**src/rtl/fifo_uart_tx_pkg.sv**
```systemverilog
// Shared UART definitions: transmitter/receiver state encoding and default bit timing.
package fifo_uart_tx_pkg;

    typedef enum logic [1:0] {
        ST_IDLE  = 2'd0,
        ST_START = 2'd1,
        ST_DATA  = 2'd2,
        ST_STOP  = 2'd3
    } uart_state_t;

    // 100 MHz core clock at 115200 baud
    localparam int DEFAULT_CLKS_PER_BIT = 868;

endpackage

```
**src/rtl/uart_bit_timer.sv**
```systemverilog
// Loadable down-counter for UART bit timing; o_tc is high while the count sits at zero.
// Latency: loading N gives o_tc N cycles later; no backpressure, counter parks at zero.
module uart_bit_timer #(
    parameter int W = 10
) (
    input  logic         clk,
    input  logic         reset,
    input  logic         i_load,
    input  logic [W-1:0] i_load_val,
    output logic         o_tc
);

    logic [W-1:0] r_cnt;

    assign o_tc = (r_cnt == '0);

    always_ff @(posedge clk) begin
        if (reset) begin
            r_cnt <= '0;
        end else if (i_load) begin
            r_cnt <= i_load_val;
        end else if (r_cnt != '0) begin
            r_cnt <= r_cnt - 1'b1;
        end
    end

endmodule

```
**src/rtl/fifo_uart_tx.sv**
```systemverilog
// Pops words from a fall-through FIFO and sends each as a start/LSB-first data/stop UART frame.
// Latency: tx falls the cycle after rd; rd only from IDLE, so the FIFO holds words while a frame runs.
module fifo_uart_tx
    import fifo_uart_tx_pkg::*;
#(
    parameter int B            = 8,
    parameter int CLKS_PER_BIT = DEFAULT_CLKS_PER_BIT,
    parameter int STOP_BITS    = 1
) (
    input  logic         clk,
    input  logic         reset,
    input  logic         en,
    input  logic         empty,
    input  logic [B-1:0] r_data,
    output logic         rd,
    output logic         tx,
    output logic         busy,
    output logic         tx_done_tick
);

    localparam int TW = $clog2(STOP_BITS * CLKS_PER_BIT);
    localparam int BW = (B > 1) ? $clog2(B) : 1;

    localparam logic [TW-1:0] BIT_LOAD  = TW'(CLKS_PER_BIT - 1);
    localparam logic [TW-1:0] STOP_LOAD = TW'(STOP_BITS * CLKS_PER_BIT - 1);
    localparam logic [BW-1:0] LAST_BIT  = BW'(B - 1);

    uart_state_t   r_state;
    uart_state_t   w_state_nxt;
    logic [B-1:0]  r_sreg;
    logic [BW-1:0] r_bit_cnt;
    logic          w_load;
    logic [TW-1:0] w_load_val;
    logic          w_tc;
    logic          w_shift;

    uart_bit_timer #(
        .W (TW)
    ) u_bit_timer (
        .clk        (clk),
        .reset      (reset),
        .i_load     (w_load),
        .i_load_val (w_load_val),
        .o_tc       (w_tc)
    );

    assign busy = (r_state != ST_IDLE);

    always_comb begin
        w_state_nxt  = r_state;
        w_load       = 1'b0;
        w_load_val   = BIT_LOAD;
        w_shift      = 1'b0;
        rd           = 1'b0;
        tx           = 1'b1;
        tx_done_tick = 1'b0;
        case (r_state)
            ST_IDLE: begin
                // reset gate keeps a held-in-reset transmitter from draining the FIFO
                if (en && !empty && !reset) begin
                    rd          = 1'b1;
                    w_load      = 1'b1;
                    w_state_nxt = ST_START;
                end
            end
            ST_START: begin
                tx = 1'b0;
                if (w_tc) begin
                    w_load      = 1'b1;
                    w_state_nxt = ST_DATA;
                end
            end
            ST_DATA: begin
                tx = r_sreg[0];
                if (w_tc) begin
                    w_load = 1'b1;
                    if (r_bit_cnt == LAST_BIT) begin
                        w_load_val  = STOP_LOAD;
                        w_state_nxt = ST_STOP;
                    end else begin
                        w_shift = 1'b1;
                    end
                end
            end
            ST_STOP: begin
                if (w_tc) begin
                    tx_done_tick = 1'b1;
                    w_state_nxt  = ST_IDLE;
                end
            end
            default: w_state_nxt = ST_IDLE;
        endcase
    end

    always_ff @(posedge clk) begin
        if (reset) begin
            r_state   <= ST_IDLE;
            r_sreg    <= '0;
            r_bit_cnt <= '0;
        end else begin
            r_state <= w_state_nxt;
            if (rd) begin
                r_sreg    <= r_data;
                r_bit_cnt <= '0;
            end else if (w_shift) begin
                r_sreg    <= r_sreg >> 1;
                r_bit_cnt <= r_bit_cnt + 1'b1;
            end
        end
    end

endmodule
```
**config.mk**
```make
export PLATFORM = ihp-sg13g2
export DESIGN_NAME = fifo_uart_tx
export DESIGN_NICKNAME = d
export VERILOG_FILES = /design/src/rtl/fifo_uart_tx_pkg.sv /design/src/rtl/uart_bit_timer.sv /design/src/rtl/fifo_uart_tx.sv
export SDC_FILE = /design/constraint.sdc
export NUM_CORES = 1
export LEC_CHECK = 0
export ABC_AREA = 1
export BUFFER_PORTS_ARGS = -buffer_cell sg13g2_buf_2
export CAP_MARGIN = 20
export CORE_MARGIN = 24
export CORE_UTILIZATION = 52
export CTS_BUF_LIST = sg13g2_buf_16
export CTS_CLUSTER_DIAMETER = 40
export CTS_CLUSTER_SIZE = 8
export DETAILED_ROUTE_END_ITERATION = 16
export PLACE_DENSITY = 0.74
export SYNTH_ARGS = -nofsm -noshare
export SYNTH_HDL_FRONTEND = slang
export SYNTH_SLANG_ARGS = --single-unit
```
**constraint.sdc**
```tcl
create_clock -name clk -period 1 [get_ports clk]
set_input_delay 0.05 -clock clk [delete_from_list [all_inputs] [get_ports clk]]
set_output_delay 0.05 -clock clk [all_outputs]
set_load 0.02 [all_outputs]
```
**ihp-sg13g2_excerpts/config.mk**
```make
# Some lines of ihp-sg13g2/config.mk
# A value set with ?= is a default, which the design's own settings replace.
export DONT_USE_CELLS += \
sg13g2_lgcp_1 \
sg13g2_sighold \
sg13g2_slgcp_1 \
sg13g2_dfrbp_2
export IO_PLACER_V ?= Metal2
export IO_PLACER_H ?= Metal3
export CORE_MARGIN ?= 17.5
export PLACE_DENSITY ?= 0.65
export MIN_ROUTING_LAYER    ?= Metal2
export MAX_ROUTING_LAYER    ?= Metal5
```
**ihp-sg13g2_excerpts/tech.lef**
```lef
# Some lines of ihp-sg13g2/lef/sg13g2_tech.lef
LAYER Metal2
  TYPE ROUTING ;
  DIRECTION VERTICAL ;
  PITCH 0.48 ;
  WIDTH 0.20 ;
END Metal2
LAYER Metal3
  TYPE ROUTING ;
  DIRECTION HORIZONTAL ;
  PITCH 0.42 ;
  WIDTH 0.20 ;
END Metal3
LAYER Metal4
  TYPE ROUTING ;
  DIRECTION VERTICAL ;
  PITCH 0.48 ;
  WIDTH 0.20 ;
END Metal4
LAYER Metal5
  TYPE ROUTING ;
  DIRECTION HORIZONTAL ;
  PITCH 0.42 ;
  WIDTH 0.20 ;
END Metal5
# Some lines of ihp-sg13g2/lef/sg13g2_stdcell.lef
SITE CoreSite
  CLASS CORE ;
  SIZE 0.48 BY 3.78 ;
END CoreSite
```
**ihp-sg13g2_excerpts/setRC.tcl**
```tcl
# Some lines of ihp-sg13g2/setRC.tcl
# Resistance in kohm and capacitance in pF, per um of wire. Final timing uses extracted values instead.
set_layer_rc -layer Metal2 -resistance 2.53519E-03 -capacitance 1.69121E-04
set_layer_rc -layer Metal3 -resistance 1.54329E-03 -capacitance 1.82832E-04
set_layer_rc -layer Metal4 -resistance 6.31424E-04 -capacitance 1.66454E-04
set_layer_rc -layer Metal5 -resistance 6.84051E-04 -capacitance 8.57431E-05
set_wire_rc -signal -resistance 2.07259E-03 -capacitance 1.73072E-04
set_wire_rc -clock -resistance 2.48603E-03 -capacitance 1.44812E-04
```
**ihp-sg13g2_excerpts/cells.lib**
```liberty
/* An excerpt, not the whole library; the values are those that the flow read. Cells: for some kinds
   of gate, the type with the most total area after synthesis of run 1. Some cells of the worst
   setup path after layout of run 1 are included. Delay tables are given for some arcs of that path,
   cut to the rows and columns near its slews and loads. Other cells, attributes and tables are
   omitted. */
/* ihp-sg13g2/lib/sg13g2_stdcell_typ_1p20V_25C.lib */
library (sg13g2_stdcell_typ_1p20V_25C) {
  delay_model : table_lookup;
  capacitive_load_unit (1,pf);
  leakage_power_unit : "1pW";
  time_unit : "1ns";
  voltage_unit : "1V";
  input_threshold_pct_fall : 50;
  input_threshold_pct_rise : 50;
  nom_temperature : 25;
  nom_voltage : 1.2;
  output_threshold_pct_fall : 50;
  output_threshold_pct_rise : 50;
  slew_lower_threshold_pct_fall : 20;
  slew_lower_threshold_pct_rise : 20;
  slew_upper_threshold_pct_fall : 80;
  slew_upper_threshold_pct_rise : 80;
  operating_conditions (sg13g2_stdcell_typ_1p20V_25C) {
    process : 1;
    temperature : 25;
    voltage : 1.2;
  }
  lu_table_template (TIMING_DELAY_7x7ds1) {
    variable_1 : input_net_transition;
    variable_2 : total_output_net_capacitance;
  }
  cell (sg13g2_a21oi_1) {
    area : 9.072;
    cell_leakage_power : 114.477;
    pin (Y) {
      direction : "output";
      function : "!((A1*A2)+B1)";
    }
    pin (A1) {
      direction : "input";
      capacitance : 0.00301392;
    }
    pin (A2) {
      direction : "input";
      capacitance : 0.00304949;
    }
    pin (B1) {
      direction : "input";
      capacitance : 0.00287829;
    }
  }
  cell (sg13g2_buf_2) {
    area : 9.072;
    pin (X) {
      direction : "output";
      function : "A";
      timing () {
        related_pin : "A";
        timing_sense : positive_unate;
        timing_type : combinational;
        cell_rise (TIMING_DELAY_7x7ds1) {
          index_1 ("0.0186, 0.0966, 0.174");
          index_2 ("0.001, 0.0468");
          values ( \
            "0.0560683, 0.126202", \
            "0.0935084, 0.164723", \
            "0.117733, 0.190429" \
          );
        }
      }
    }
    pin (A) {
      direction : "input";
      capacitance : 0.00261926;
    }
  }
  cell (sg13g2_dfrbpq_1) {
    area : 48.9888;
    cell_leakage_power : 510.516;
    pin (Q) {
      direction : "output";
      function : "IQ";
    }
    pin (CLK) {
      direction : "input";
      capacitance : 0.00276968;
    }
    pin (D) {
      direction : "input";
      capacitance : 0.00141962;
    }
    pin (RESET_B) {
      direction : "input";
      capacitance : 0.00508666;
    }
    ff (IQ,IQN) {
      clear : "RESET_B'";
      clocked_on : "CLK";
      next_state : "D";
    }
  }
  cell (sg13g2_dfrbpq_2) {
    area : 50.8032;
    pin (Q) {
      direction : "output";
      function : "IQ";
      timing () {
        related_pin : "CLK";
        timing_sense : non_unate;
        timing_type : rising_edge;
        cell_fall (TIMING_DELAY_7x7ds1) {
          index_1 ("0.0186, 0.0966, 0.174");
          index_2 ("0.001, 0.0468");
          values ( \
            "0.166796, 0.229169", \
            "0.204373, 0.266674", \
            "0.229688, 0.291984" \
          );
        }
      }
    }
    pin (CLK) {
      direction : "input";
      capacitance : 0.00277906;
    }
    pin (D) {
      direction : "input";
      capacitance : 0.00142328;
    }
    pin (RESET_B) {
      direction : "input";
      capacitance : 0.00513072;
    }
    ff (IQ,IQN) {
      clear : "RESET_B'";
      clocked_on : "CLK";
      next_state : "D";
    }
  }
  cell (sg13g2_nand2_1) {
    area : 7.2576;
    cell_leakage_power : 81.2456;
    pin (Y) {
      direction : "output";
      function : "!(A*B)";
      timing () {
        related_pin : "A";
        timing_sense : negative_unate;
        timing_type : combinational;
        cell_fall (TIMING_DELAY_7x7ds1) {
          index_1 ("0.0186, 0.0966, 0.174");
          index_2 ("0.001, 0.0234");
          values ( \
            "0.0301493, 0.124142", \
            "0.0529312, 0.165599", \
            "0.0657727, 0.201198" \
          );
        }
      }
    }
    pin (A) {
      direction : "input";
      capacitance : 0.00288593;
    }
    pin (B) {
      direction : "input";
      capacitance : 0.00297812;
    }
  }
  cell (sg13g2_nand4_1) {
    area : 10.8864;
    pin (Y) {
      direction : "output";
      function : "!(A*B*C*D)";
      timing () {
        related_pin : "A";
        timing_sense : negative_unate;
        timing_type : combinational;
        cell_fall (TIMING_DELAY_7x7ds1) {
          index_1 ("0.0186, 0.0966");
          index_2 ("0.001, 0.0234");
          values ( \
            "0.0571422, 0.23621", \
            "0.0832838, 0.269501" \
          );
        }
      }
    }
    pin (A) {
      direction : "input";
      capacitance : 0.00287103;
    }
    pin (B) {
      direction : "input";
      capacitance : 0.00301034;
    }
    pin (C) {
      direction : "input";
      capacitance : 0.00302907;
    }
    pin (D) {
      direction : "input";
      capacitance : 0.00299934;
    }
  }
  cell (sg13g2_nor2_1) {
    area : 7.2576;
    cell_leakage_power : 82.9235;
    pin (Y) {
      direction : "output";
      function : "!(A+B)";
    }
    pin (A) {
      direction : "input";
      capacitance : 0.00304068;
    }
    pin (B) {
      direction : "input";
      capacitance : 0.00291906;
    }
  }
  cell (sg13g2_nor2_2) {
    area : 10.8864;
    pin (Y) {
      direction : "output";
      function : "!(A+B)";
      timing () {
        related_pin : "A";
        timing_sense : negative_unate;
        timing_type : combinational;
        cell_rise (TIMING_DELAY_7x7ds1) {
          index_1 ("0.0186, 0.0966");
          index_2 ("0.001, 0.0234, 0.039");
          values ( \
            "0.0393946, 0.106203, 0.15156", \
            "0.0627281, 0.136898, 0.183051" \
          );
        }
      }
    }
    pin (A) {
      direction : "input";
      capacitance : 0.00580332;
    }
    pin (B) {
      direction : "input";
      capacitance : 0.00560432;
    }
  }
  cell (sg13g2_nor3_2) {
    area : 16.3296;
    pin (Y) {
      direction : "output";
      function : "!(A+B+C)";
      timing () {
        related_pin : "C";
        timing_sense : negative_unate;
        timing_type : combinational;
        cell_rise (TIMING_DELAY_7x7ds1) {
          index_1 ("0.0966, 0.174");
          index_2 ("0.001, 0.0468");
          values ( \
            "0.0695274, 0.282839", \
            "0.0837911, 0.313448" \
          );
        }
      }
    }
    pin (A) {
      direction : "input";
      capacitance : 0.00575969;
    }
    pin (B) {
      direction : "input";
      capacitance : 0.0057518;
    }
    pin (C) {
      direction : "input";
      capacitance : 0.00557185;
    }
  }
}
```
The excerpt's cells in the synthesized netlist of run 1
{ "synth_cells_by_type": {"columns": ["cell_type", "n", "area_um2"], "rows": [
  ["dfrbpq_1", 23, 1126.7],
  ["nand2_1", 30, 217.7],
  ["a21oi_1", 21, 190.5],
  ["nor2_1", 17, 123.4],
  ["nand4_1", 3, 32.7],
  ["nor2_2", 3, 32.7],
  ["buf_2", 2, 18.1],
  ["nor3_2", 1, 16.3],
  ["other types (15)", 70, 656.8],
  ["total", 170, 2415.0]
]} }

Cell delays on the worst setup path of the routed design of run 1
Extracted parasitics: loads include the wires, and delays are computed at the effective capacitance, not at the whole load.
{ "layout_path_start": {"path_kind": "register -> register", "launch_clock_arrival_ns": 0.1329} }
{ "layout_path_arcs": {"columns": ["cell_type", "pins", "edges", "input_wire_delay_ns", "in_slew_ns", "load_pF", "cell_delay_ns"], "rows": [
  ["dfrbpq_2", "CLK->Q", "rise->fall", 0.0000, 0.0214, 0.0107, 0.1813],
  ["nor2_2", "A->Y", "fall->rise", 0.0002, 0.0300, 0.0102, 0.0708],
  ["nand3_1", "A->Y", "rise->fall", 0.0001, 0.0610, 0.0150, 0.1464],
  ["nor3_2", "C->Y", "fall->rise", 0.0002, 0.1452, 0.0092, 0.1184],
  ["buf_2", "A->X", "rise->rise", 0.0001, 0.1079, 0.0096, 0.1105],
  ["nand4_1", "A->Y", "rise->fall", 0.0001, 0.0343, 0.0055, 0.0987],
  ["buf_2", "A->X", "fall->fall", 0.0001, 0.0996, 0.0132, 0.1149],
  ["buf_2", "A->X", "fall->fall", 0.0002, 0.0345, 0.0092, 0.0795],
  ["nand3_1", "A->Y", "fall->rise", 0.0000, 0.0272, 0.0043, 0.0378],
  ["nand2_1", "A->Y", "rise->fall", 0.0000, 0.0476, 0.0039, 0.0515],
  ["nor2_1", "B->Y", "fall->rise", 0.0000, 0.0454, 0.0017, 0.0477]
]} }
{ "layout_path_end": {"t_arrival_ns": 1.1913, "required_time_ns": 1.0145, "path_slack_ns": -0.1768} }

==> results of run 1 <==
==> power breakdown <==
| group | switching (mW) | internal, mW |
|---|---|---|
| Clock | 0.285 | 0.737 |
| Combinational | 0.817 | 0.640 |
| Sequential | 0.0580 | 1.55 |
==> kinds of logic after synthesis <==
logic type | after synthesis | share of synthesized area, %
flip-flops | 23 | 46.66
AND/OR/NAND/NOR | 88 | 31.56
XOR/XNOR | 6 | 3.606
AO/OA/AOI/OAI | 25 | 9.617
other | 1 | 0.3005
buffers and inverters | 27 | 8.264
==> path summary, 6_finish.rpt <==
check | cells past startpoint | endpoint
setup / recovery | 10 | r_state[1]
hold reg to reg | 2 | r_bit_cnt[2]
setup reg to reg | 10 | r_state[1]
hold / removal | 3 | r_sreg[7]
==> worst reg2reg max path: cells and delay by family (launching register included) <==
kind | cells | stage delay (ps)
simple gates | 7 | 580
buf+inv | 3 | 300
flops | 1 | 180
==> metrics by stage <==
stage	hold WS, ps	utilization [%]	TNS (ps)	instances
after floorplan	102.7	-	-997.8	192
after global placement	233.3	67.08	-312.4	237
after detailed placement	245.9	67.08	-1389	237
after CTS	99.14	76.26	-2356	254
after global routing	106.1	78.93	-5167	258
final	106.7	78.93	-3040	258
==> flip-flops by register name (all words and copies together), names as in the netlist <==
register / flops
r_bit_cnt: 3
r_state: 2
r_sreg: 8
u_bit_timer.r_cnt: 10
==> cell type report <==
cell class	instances	area share, %
clock buffer	5	6.607
clock inverter	3	0.4757
inverter	22	3.647
multi-input combinational	119	35.57
sequential	23	32.98
tie	23	4.863
timing repair buffer	63	15.86
==> per-layer routing <==
layer	global-route usage [%]	part of all wire (%)	wire (um)
Metal5	0	0	0
Metal4	0	3.3	168
Metal3	7.046	39	1952
Metal2	14.26	58	2918
==> cells in the mapped netlist (all sizes together) <==
cell type	number
nand4	3
nand3b	2
buf	5
nor3	4
nor2b	11
nand2b	4
o21ai	3
dfrbpq	23
a21oi	22
xnor2	4
nand3	11
nor2	20
tiehi	1
inv	22
nand2	33
xor2	2
==> repair_timing <==
item	in CTS	in global routing
setup buffers	9	9
hold buffers	0	0
setup endpoints to repair	23	24
gates cloned	0	0
pin swaps	12	10
gates resized for setup	23	21
==> results.txt, run 1 <==
----------------------------------------------------
[Finish]
  Number of filler cells placed in the layout ... 193
  Fraction of final layout cells with drive strength greater than 1 ... 32.56%
  Final Cell Area ... 3433 um2
  P&R area growth vs syn ... 42.15%
  Most common library cell in the layout ignoring fill and taps ... sg13g2_buf_1
  Area taken by flip-flops and latches ... 1132 um2
  Multi-input gate area in the final layout ... 1221 um2
  Count of antenna diodes in the layout ... 0
  Final #Nets ... 269
  Most used cells in the layout excluding fill and tap cells ... sg13g2_buf_1, sg13g2_buf_2, sg13g2_tiehi

[Pwr]
  Power Total ... 4.083 mW
  Reported leakage power ... 81.01 nW
  Total power divided by cell area ... 1189 nW/um2
  VDD IR max ... 0.01447 V

[Status]
  Violations in the final reports ... setup timing
  Result of the run ... complete, but fails checks

[CTS]
  Root buf cell ... sg13g2_buf_16
  Clock transition at path regs ... 20 ps
  Clk Latency, worst-skew pair ... 130 ps
  Clk buf depth ... 2
  Clock Sink Count ... 23
  H-tree levels ... 2
  CTS tree ... built
  Number of buffers created by CTS ... 5

[Worst setup path]
  Minimum setup slack among reg-to-reg paths ... -180 ps
  CP Buf/Inv Count ... 3
  Crit path max fanout ... 3
  Cell-by-cell trace of the critical path ... nor2_2 -> nand3_1 -> nor3_2 -> buf_2 -> nand4_1 -> buf_2 -> buf_2 -> nand3_1 -> nand2_1 -> nor2_1
  Critical path's top delay family ... simple AND/OR/NAND/NOR gates
  Startpoint of the most critical register-to-register path ... u_bit_timer.r_cnt[4]
  Slowest cell delay on critical path ... 180 ps
  Crit. Startpoint ... u_bit_timer.r_cnt[4]
  CP startpoint kind ... flip-flop
  Required time of the worst setup path ... 1010 ps
  Library cell appearing most often on the critical path ... sg13g2_buf_2
  Kind of capture point of the worst setup path ... flip-flop
  Arrival time at the worst endpoint ... 1190 ps
  Category of the most critical setup path ... reg2reg
  Cell with the largest stage delay on the worst path ... sg13g2_dfrbpq_2

[Floorplanning]
  Initial Utilization ... 55.53%
  Tap cell count ... 0
  Horizontal die dimension ... 116.2 um
  Number of primary I/O pins ... 16
  Floorplan row count ... 17
  Die footprint ... 13,490 um2
  DIE HEIGHT ... 116.2 um
  CORE AREA ... 4349 um2

[Synthesis]
  Post-synth top area share ... 46.66%
  Synthesized cell area ... 2415 um2
  Leading cell types by total area after synthesis ... sg13g2_dfrbpq_1, sg13g2_nand2_1, sg13g2_a21oi_1, sg13g2_nor2_1, sg13g2_inv_1
  Library cell occupying the most area in the post-synthesis netlist ... sg13g2_dfrbpq_1
  Post-synthesis sequential element count ... 23
  Sequential fraction of the synthesis area ... 46.66%
  Count of unique library cells instantiated by Yosys ... 23
  Number of warnings issued by yosys ... 1
  Per-instance average area after synthesis ... 14.21 um2
  Instance count of the mapped netlist ... 170

[Min path]
  Worst min-delay path class ... in2reg
  Min-delay src ... r_data[7]

[Drt]
  Antenna viol nets, final ... 0
  Drt via density ... 5.205
  Routed vias ... 1,343
  Detail-routed net length per standard cell ... 19.53 um
  Detailed-router iteration count before antenna repair ... 4
  Final routed wirelength across all metal layers ... 5.038 mm
  Initial DRC Count ... 84
  # DRC ... 0

[STA]
  Pins over their fanout limit ... 0
  Final count of negative-setup-slack endpoints ... 24
  Number of endpoints with negative hold slack in the final report ... 0
  Slew of the pin with the lowest slew margin ... 201.8 ps
  Count of pins over their slew limit ... 0
  Unrepaired setup endpoints after global routing ... true
  Highest clock rate ... 0.8498 GHz
  Slew headroom ... 91.95%
  Setup slack of the critical path after layout ... -176.8 ps
  Final Cycle Share ... 117.7%
  Final setup skew ... 0.9889 ps
  Clock period minus final worst setup slack ... 1177 ps

[Placed design]
  Placement Cell Area ... 2918 um2
  GPL Wtd Cong ... 0.4999
  Worst slack at placement ... -114.9 ps
  IO Port Bufs ... 15
  HPWL after DPL ... 3.436 mm

[Global routing]
  Via count of the first global-routing pass ... 1,296
  Antenna violations before repair ... 0
  Global-route total usage across every layer ... 5.102%
  Wire length of the first global-routing pass ... 7.776 mm
  Maximum number of pins on one net before global-route repair ... 9
  Total gr overflow ... 0

[Job]
  Max-Cap Viols ... 0

----------------------------------------------------
Note: power is estimated with default switching activity, not from simulation.
==> run 2, diff against run 1 <==
PLACE_DENSITY = 0.73   (was 0.74)
SYNTH_HIERARCHICAL = 1   (was unset)
==> run 2 against run 1 <==
  * Critical path depth is 1 higher
  * Synthesized area up 2.6%
  * The flow still finishes with violations (setup timing)
  * Synthesized cell count increased by 4.7%
  * Hold slack got worse by 5.1 ps
  * Count of clock-buffer cells in the layout unchanged
==> results.txt, run 2 <==
----------------------------------------------------
[Pwr]
  Power Total ... 4.514 mW
  VDD IR max ... 0.01567 V
  Reported leakage power ... 76.03 nW
  Relative contribution of combinational cells to total power ... 40.8%
  Cell-internal power ... 3.130 mW
  Switching Power ... 1.384 mW
  Clock share of power ... 22.7%
  Total power divided by cell area ... 1234 nW/um2
  Net switching fraction of the power ... 30.66%
  Reg power frac ... 36.4%

[Placed design]
  IO Port Bufs ... 15
  HPWL after DPL ... 3.540 mm
  GPL Wtd Cong ... 0.4835
  Worst slack at placement ... -444.9 ps

[Finish]
  Most flop-heavy register ... u_bit_timer/r_cnt
  End-of-flow core utilization ... 82.93%
  Largest registers in the final layout ... u_bit_timer/r_cnt x10, r_sreg x8, r_bit_cnt x3
  Multi-input gate area in the final layout ... 1290 um2
  Most used cells in the layout excluding fill and tap cells ... sg13g2_buf_1, sg13g2_tiehi, sg13g2_nand2_1, sg13g2_buf_2, sg13g2_nand3_1
  Final #Nets ... 289
  Fraction of final layout cells with drive strength greater than 1 ... 31.29%
  Most common library cell in the layout ignoring fill and taps ... sg13g2_buf_1
  Number of filler cells placed in the layout ... 171
  Count of antenna diodes in the layout ... 0
  P&R area growth vs syn ... 47.58%
  Area taken by flip-flops and latches ... 1130 um2
  Largest register FFs ... 10

[STA]
  Minimum hold slack ... 101.6 ps
  Final Cycle Share ... 154.1%
  Setup slack of the critical path after layout ... -540.7 ps
  Pins over their fanout limit ... 0
  Slew headroom ... 88.75%
  Slew of the pin with the lowest slew margin ... 282.0 ps
  Final count of negative-setup-slack endpoints ... 24
  Highest clock rate ... 0.6491 GHz
  Clock period minus final worst setup slack ... 1541 ps
  Count of pins over their slew limit ... 0
  Final setup skew ... 1.543 ps
  Unrepaired setup endpoints after global routing ... true
  Number of endpoints with negative hold slack in the final report ... 0

[Global routing]
  Total gr overflow ... 0
  Maximum number of pins on one net before global-route repair ... 9
  Grt peak-use layer ... Metal2
  Via count of the first global-routing pass ... 1,490
  Antenna violations before repair ... 0
  Global-route track usage on Metal4 ... 0.1692%
  Global routing Metal2 resource utilization ... 15.26%
  Wire length of the first global-routing pass ... 8.560 mm
  Global-route total usage across every layer ... 5.378%
  GR Layer Usage Metal3 ... 7.097%

[Status]
  Violations in the final reports ... setup timing
  Result of the run ... complete, but fails checks

[Min path]
  Worst Hold Path EP ... r_sreg[7]
  Number of cells traversed by the worst hold path ... 3
  Worst min-delay path class ... in2reg
  Min-delay src ... r_data[7]

[Worst setup path]
  Required time of the worst setup path ... 1020 ps
  Category of the most critical setup path ... reg2reg
  Reg2Reg Capture Point ... r_bit_cnt[1]
  Kind of capture point of the worst setup path ... flip-flop
  Arrival time at the worst endpoint ... 1560 ps
  Crit path max fanout ... 3
  CP startpoint kind ... flip-flop
  Worst reg-to-reg path cell count ... 11
  Startpoint of the most critical register-to-register path ... u_bit_timer/r_cnt[1]
  Minimum setup slack among reg-to-reg paths ... -540 ps

[Drt]
  Antenna viol nets, final ... 0
  Final routed wirelength across all metal layers ... 5.319 mm
  # DRC ... 0
  Metal4 wire length ... 186 um
  Routed vias ... 1,449
  Drt via density ... 5.212
  Metal3 Routed Length ... 1.774 mm
  Detail-routed net length per standard cell ... 19.13 um
  Initial DRC Count ... 108
  DRT Metal2 WL ... 3.358 mm
  Detailed-router iteration count before antenna repair ... 4

[Synthesis]
  Top FF cell, synth ... sg13g2_dfrbpq_1
  Synthesized cell area ... 2478 um2
  Post-synth top area share ... 45.46%
  Leading cell types by total area after synthesis ... sg13g2_dfrbpq_1, sg13g2_a21oi_1, sg13g2_nand2_1, sg13g2_nand3_1, sg13g2_inv_1
  Most frequently used cell type in the post-synthesis netlist ... sg13g2_nand2_1
  Number of warnings issued by yosys ... 4
  Library cell occupying the most area in the post-synthesis netlist ... sg13g2_dfrbpq_1
  Sequential fraction of the synthesis area ... 45.46%
  Post-synthesis sequential element count ... 23
  Per-instance average area after synthesis ... 13.92 um2
  Instance count of the mapped netlist ... 178
  Count of unique library cells instantiated by Yosys ... 23
  Top cell types by occurrence after synthesis ... sg13g2_nand2_1, sg13g2_a21oi_1, sg13g2_dfrbpq_1, sg13g2_nand3_1, sg13g2_inv_1

[Floorplanning]
  Die footprint ... 13,700 um2
  CORE AREA ... 4411 um2
  Number of primary I/O pins ... 16
  Floorplan row count ... 17
  Tap cell count ... 0
  Horizontal die dimension ... 117.0 um
  Initial Utilization ... 56.19%
  DIE HEIGHT ... 117.0 um

[CTS]
  H-tree levels ... 2
  Clock Sink Count ... 23
  CTS tree ... built
  Clock transition at path regs ... 20 ps
  Root buf cell ... sg13g2_buf_16
  Number of buffers created by CTS ... 5
  Count of hold-fix buffers inserted at cts ... 0
  Clk buf depth ... 2
  Clk Latency, worst-skew pair ... 130 ps

[Job]
  Max-Cap Viols ... 0

----------------------------------------------------
==> run 2: routing by layer <==
| metal | share of wire (%) | up-vias |
|---|---|---|
| Metal5 | 0 | - |
| Metal4 | 3.5 | 0 |
| Metal3 | 33 | 45 |
| Metal2 | 63 | 637 |
| Metal1 | - | 767 |
==> run 2: how the worst max path moves through the flow <==
| stage | depth (start not counted) | to | slack, ps | start |
|---|---|---|---|---|
| finish | 11 | r_bit_cnt[1] | -540 | u_bit_timer/r_cnt[1] |
| global route | 10 | r_bit_cnt[2] | -650 | u_bit_timer/r_cnt[1] |
| CTS | 14 | u_bit_timer/r_cnt[6] | -400 | u_bit_timer/r_cnt[1] |
| detailed placement | 11 | u_bit_timer/r_cnt[0] | -440 | u_bit_timer/r_cnt[1] |
| global placement | 12 | u_bit_timer/r_cnt[3] | -390 | u_bit_timer/r_cnt[1] |
| floorplan | 10 | r_bit_cnt[1] | -450 | u_bit_timer/r_cnt[1] |
==> run 2: logic make-up (layout without fill, tap and decap cells) <==
kind of cell | after synthesis | in the layout | synth area share (%)
buffers and inverters | 25 | 95 | 7.833
flip-flops | 23 | 23 | 45.46
other | 3 | 33 | 0.8785
XOR/XNOR | 2 | 2 | 1.171
AO/OA/AOI/OAI | 30 | 30 | 10.98
AND/OR/NAND/NOR | 95 | 95 | 33.67
==> run 2: cell type report <==
| type | count | area share (%) |
|---|---|---|
| Clock inverter | 3 | 0.4464 |
| Clock buffer | 5 | 6.200 |
| Inverter | 20 | 3.968 |
| Multi-Input combinational cell | 127 | 35.27 |
| Sequential cell | 23 | 30.90 |
| Tie cell | 33 | 6.548 |
| Timing Repair Buffer | 67 | 16.67 |
==> run 2: worst max-delay path, stage by stage (launching register included) <==
cell	delay, ps
sg13g2_dfrbpq_2	180
sg13g2_nor2_2	60
sg13g2_nand4_1	160
sg13g2_nor3_2	120
sg13g2_nand3_1	150
sg13g2_nor2_2	130
sg13g2_buf_2	110
sg13g2_nor2b_2	150
sg13g2_buf_2	110
sg13g2_nand3_1	130
sg13g2_nor2_2	80
sg13g2_nor3_2	40
==> run 2: repair_timing <==
action,4_1_cts,5_1_grt
pin swaps,10,13
resized for setup,24,14
endpoints found under the setup margin,24,24
gates cloned,0,0
setup buffers,11,7
==> run 2: power groups by stage <==
stage	clock network, mW	registers, mW	logic [mW]
2_1_floorplan	0	1.64	0.913
3_3_place_gp	0	1.64	1.30
3_5_place_dp	0	1.65	1.35
4_1_cts	1.03	1.64	1.67
5_1_grt	1.08	1.66	2.02
6_report	1.03	1.64	1.84
==> run 2: metrics by stage <==
step / setup TNS, ps / std cells / area (um2)
floorplan: -8860 / 208 / 2774
global placement: -7937 / 256 / 3143
detailed placement: -8681 / 256 / 3143
CTS: -8215 / 274 / 3574
global route: -14260 / 278 / 3658
finish: -11790 / 278 / 3658
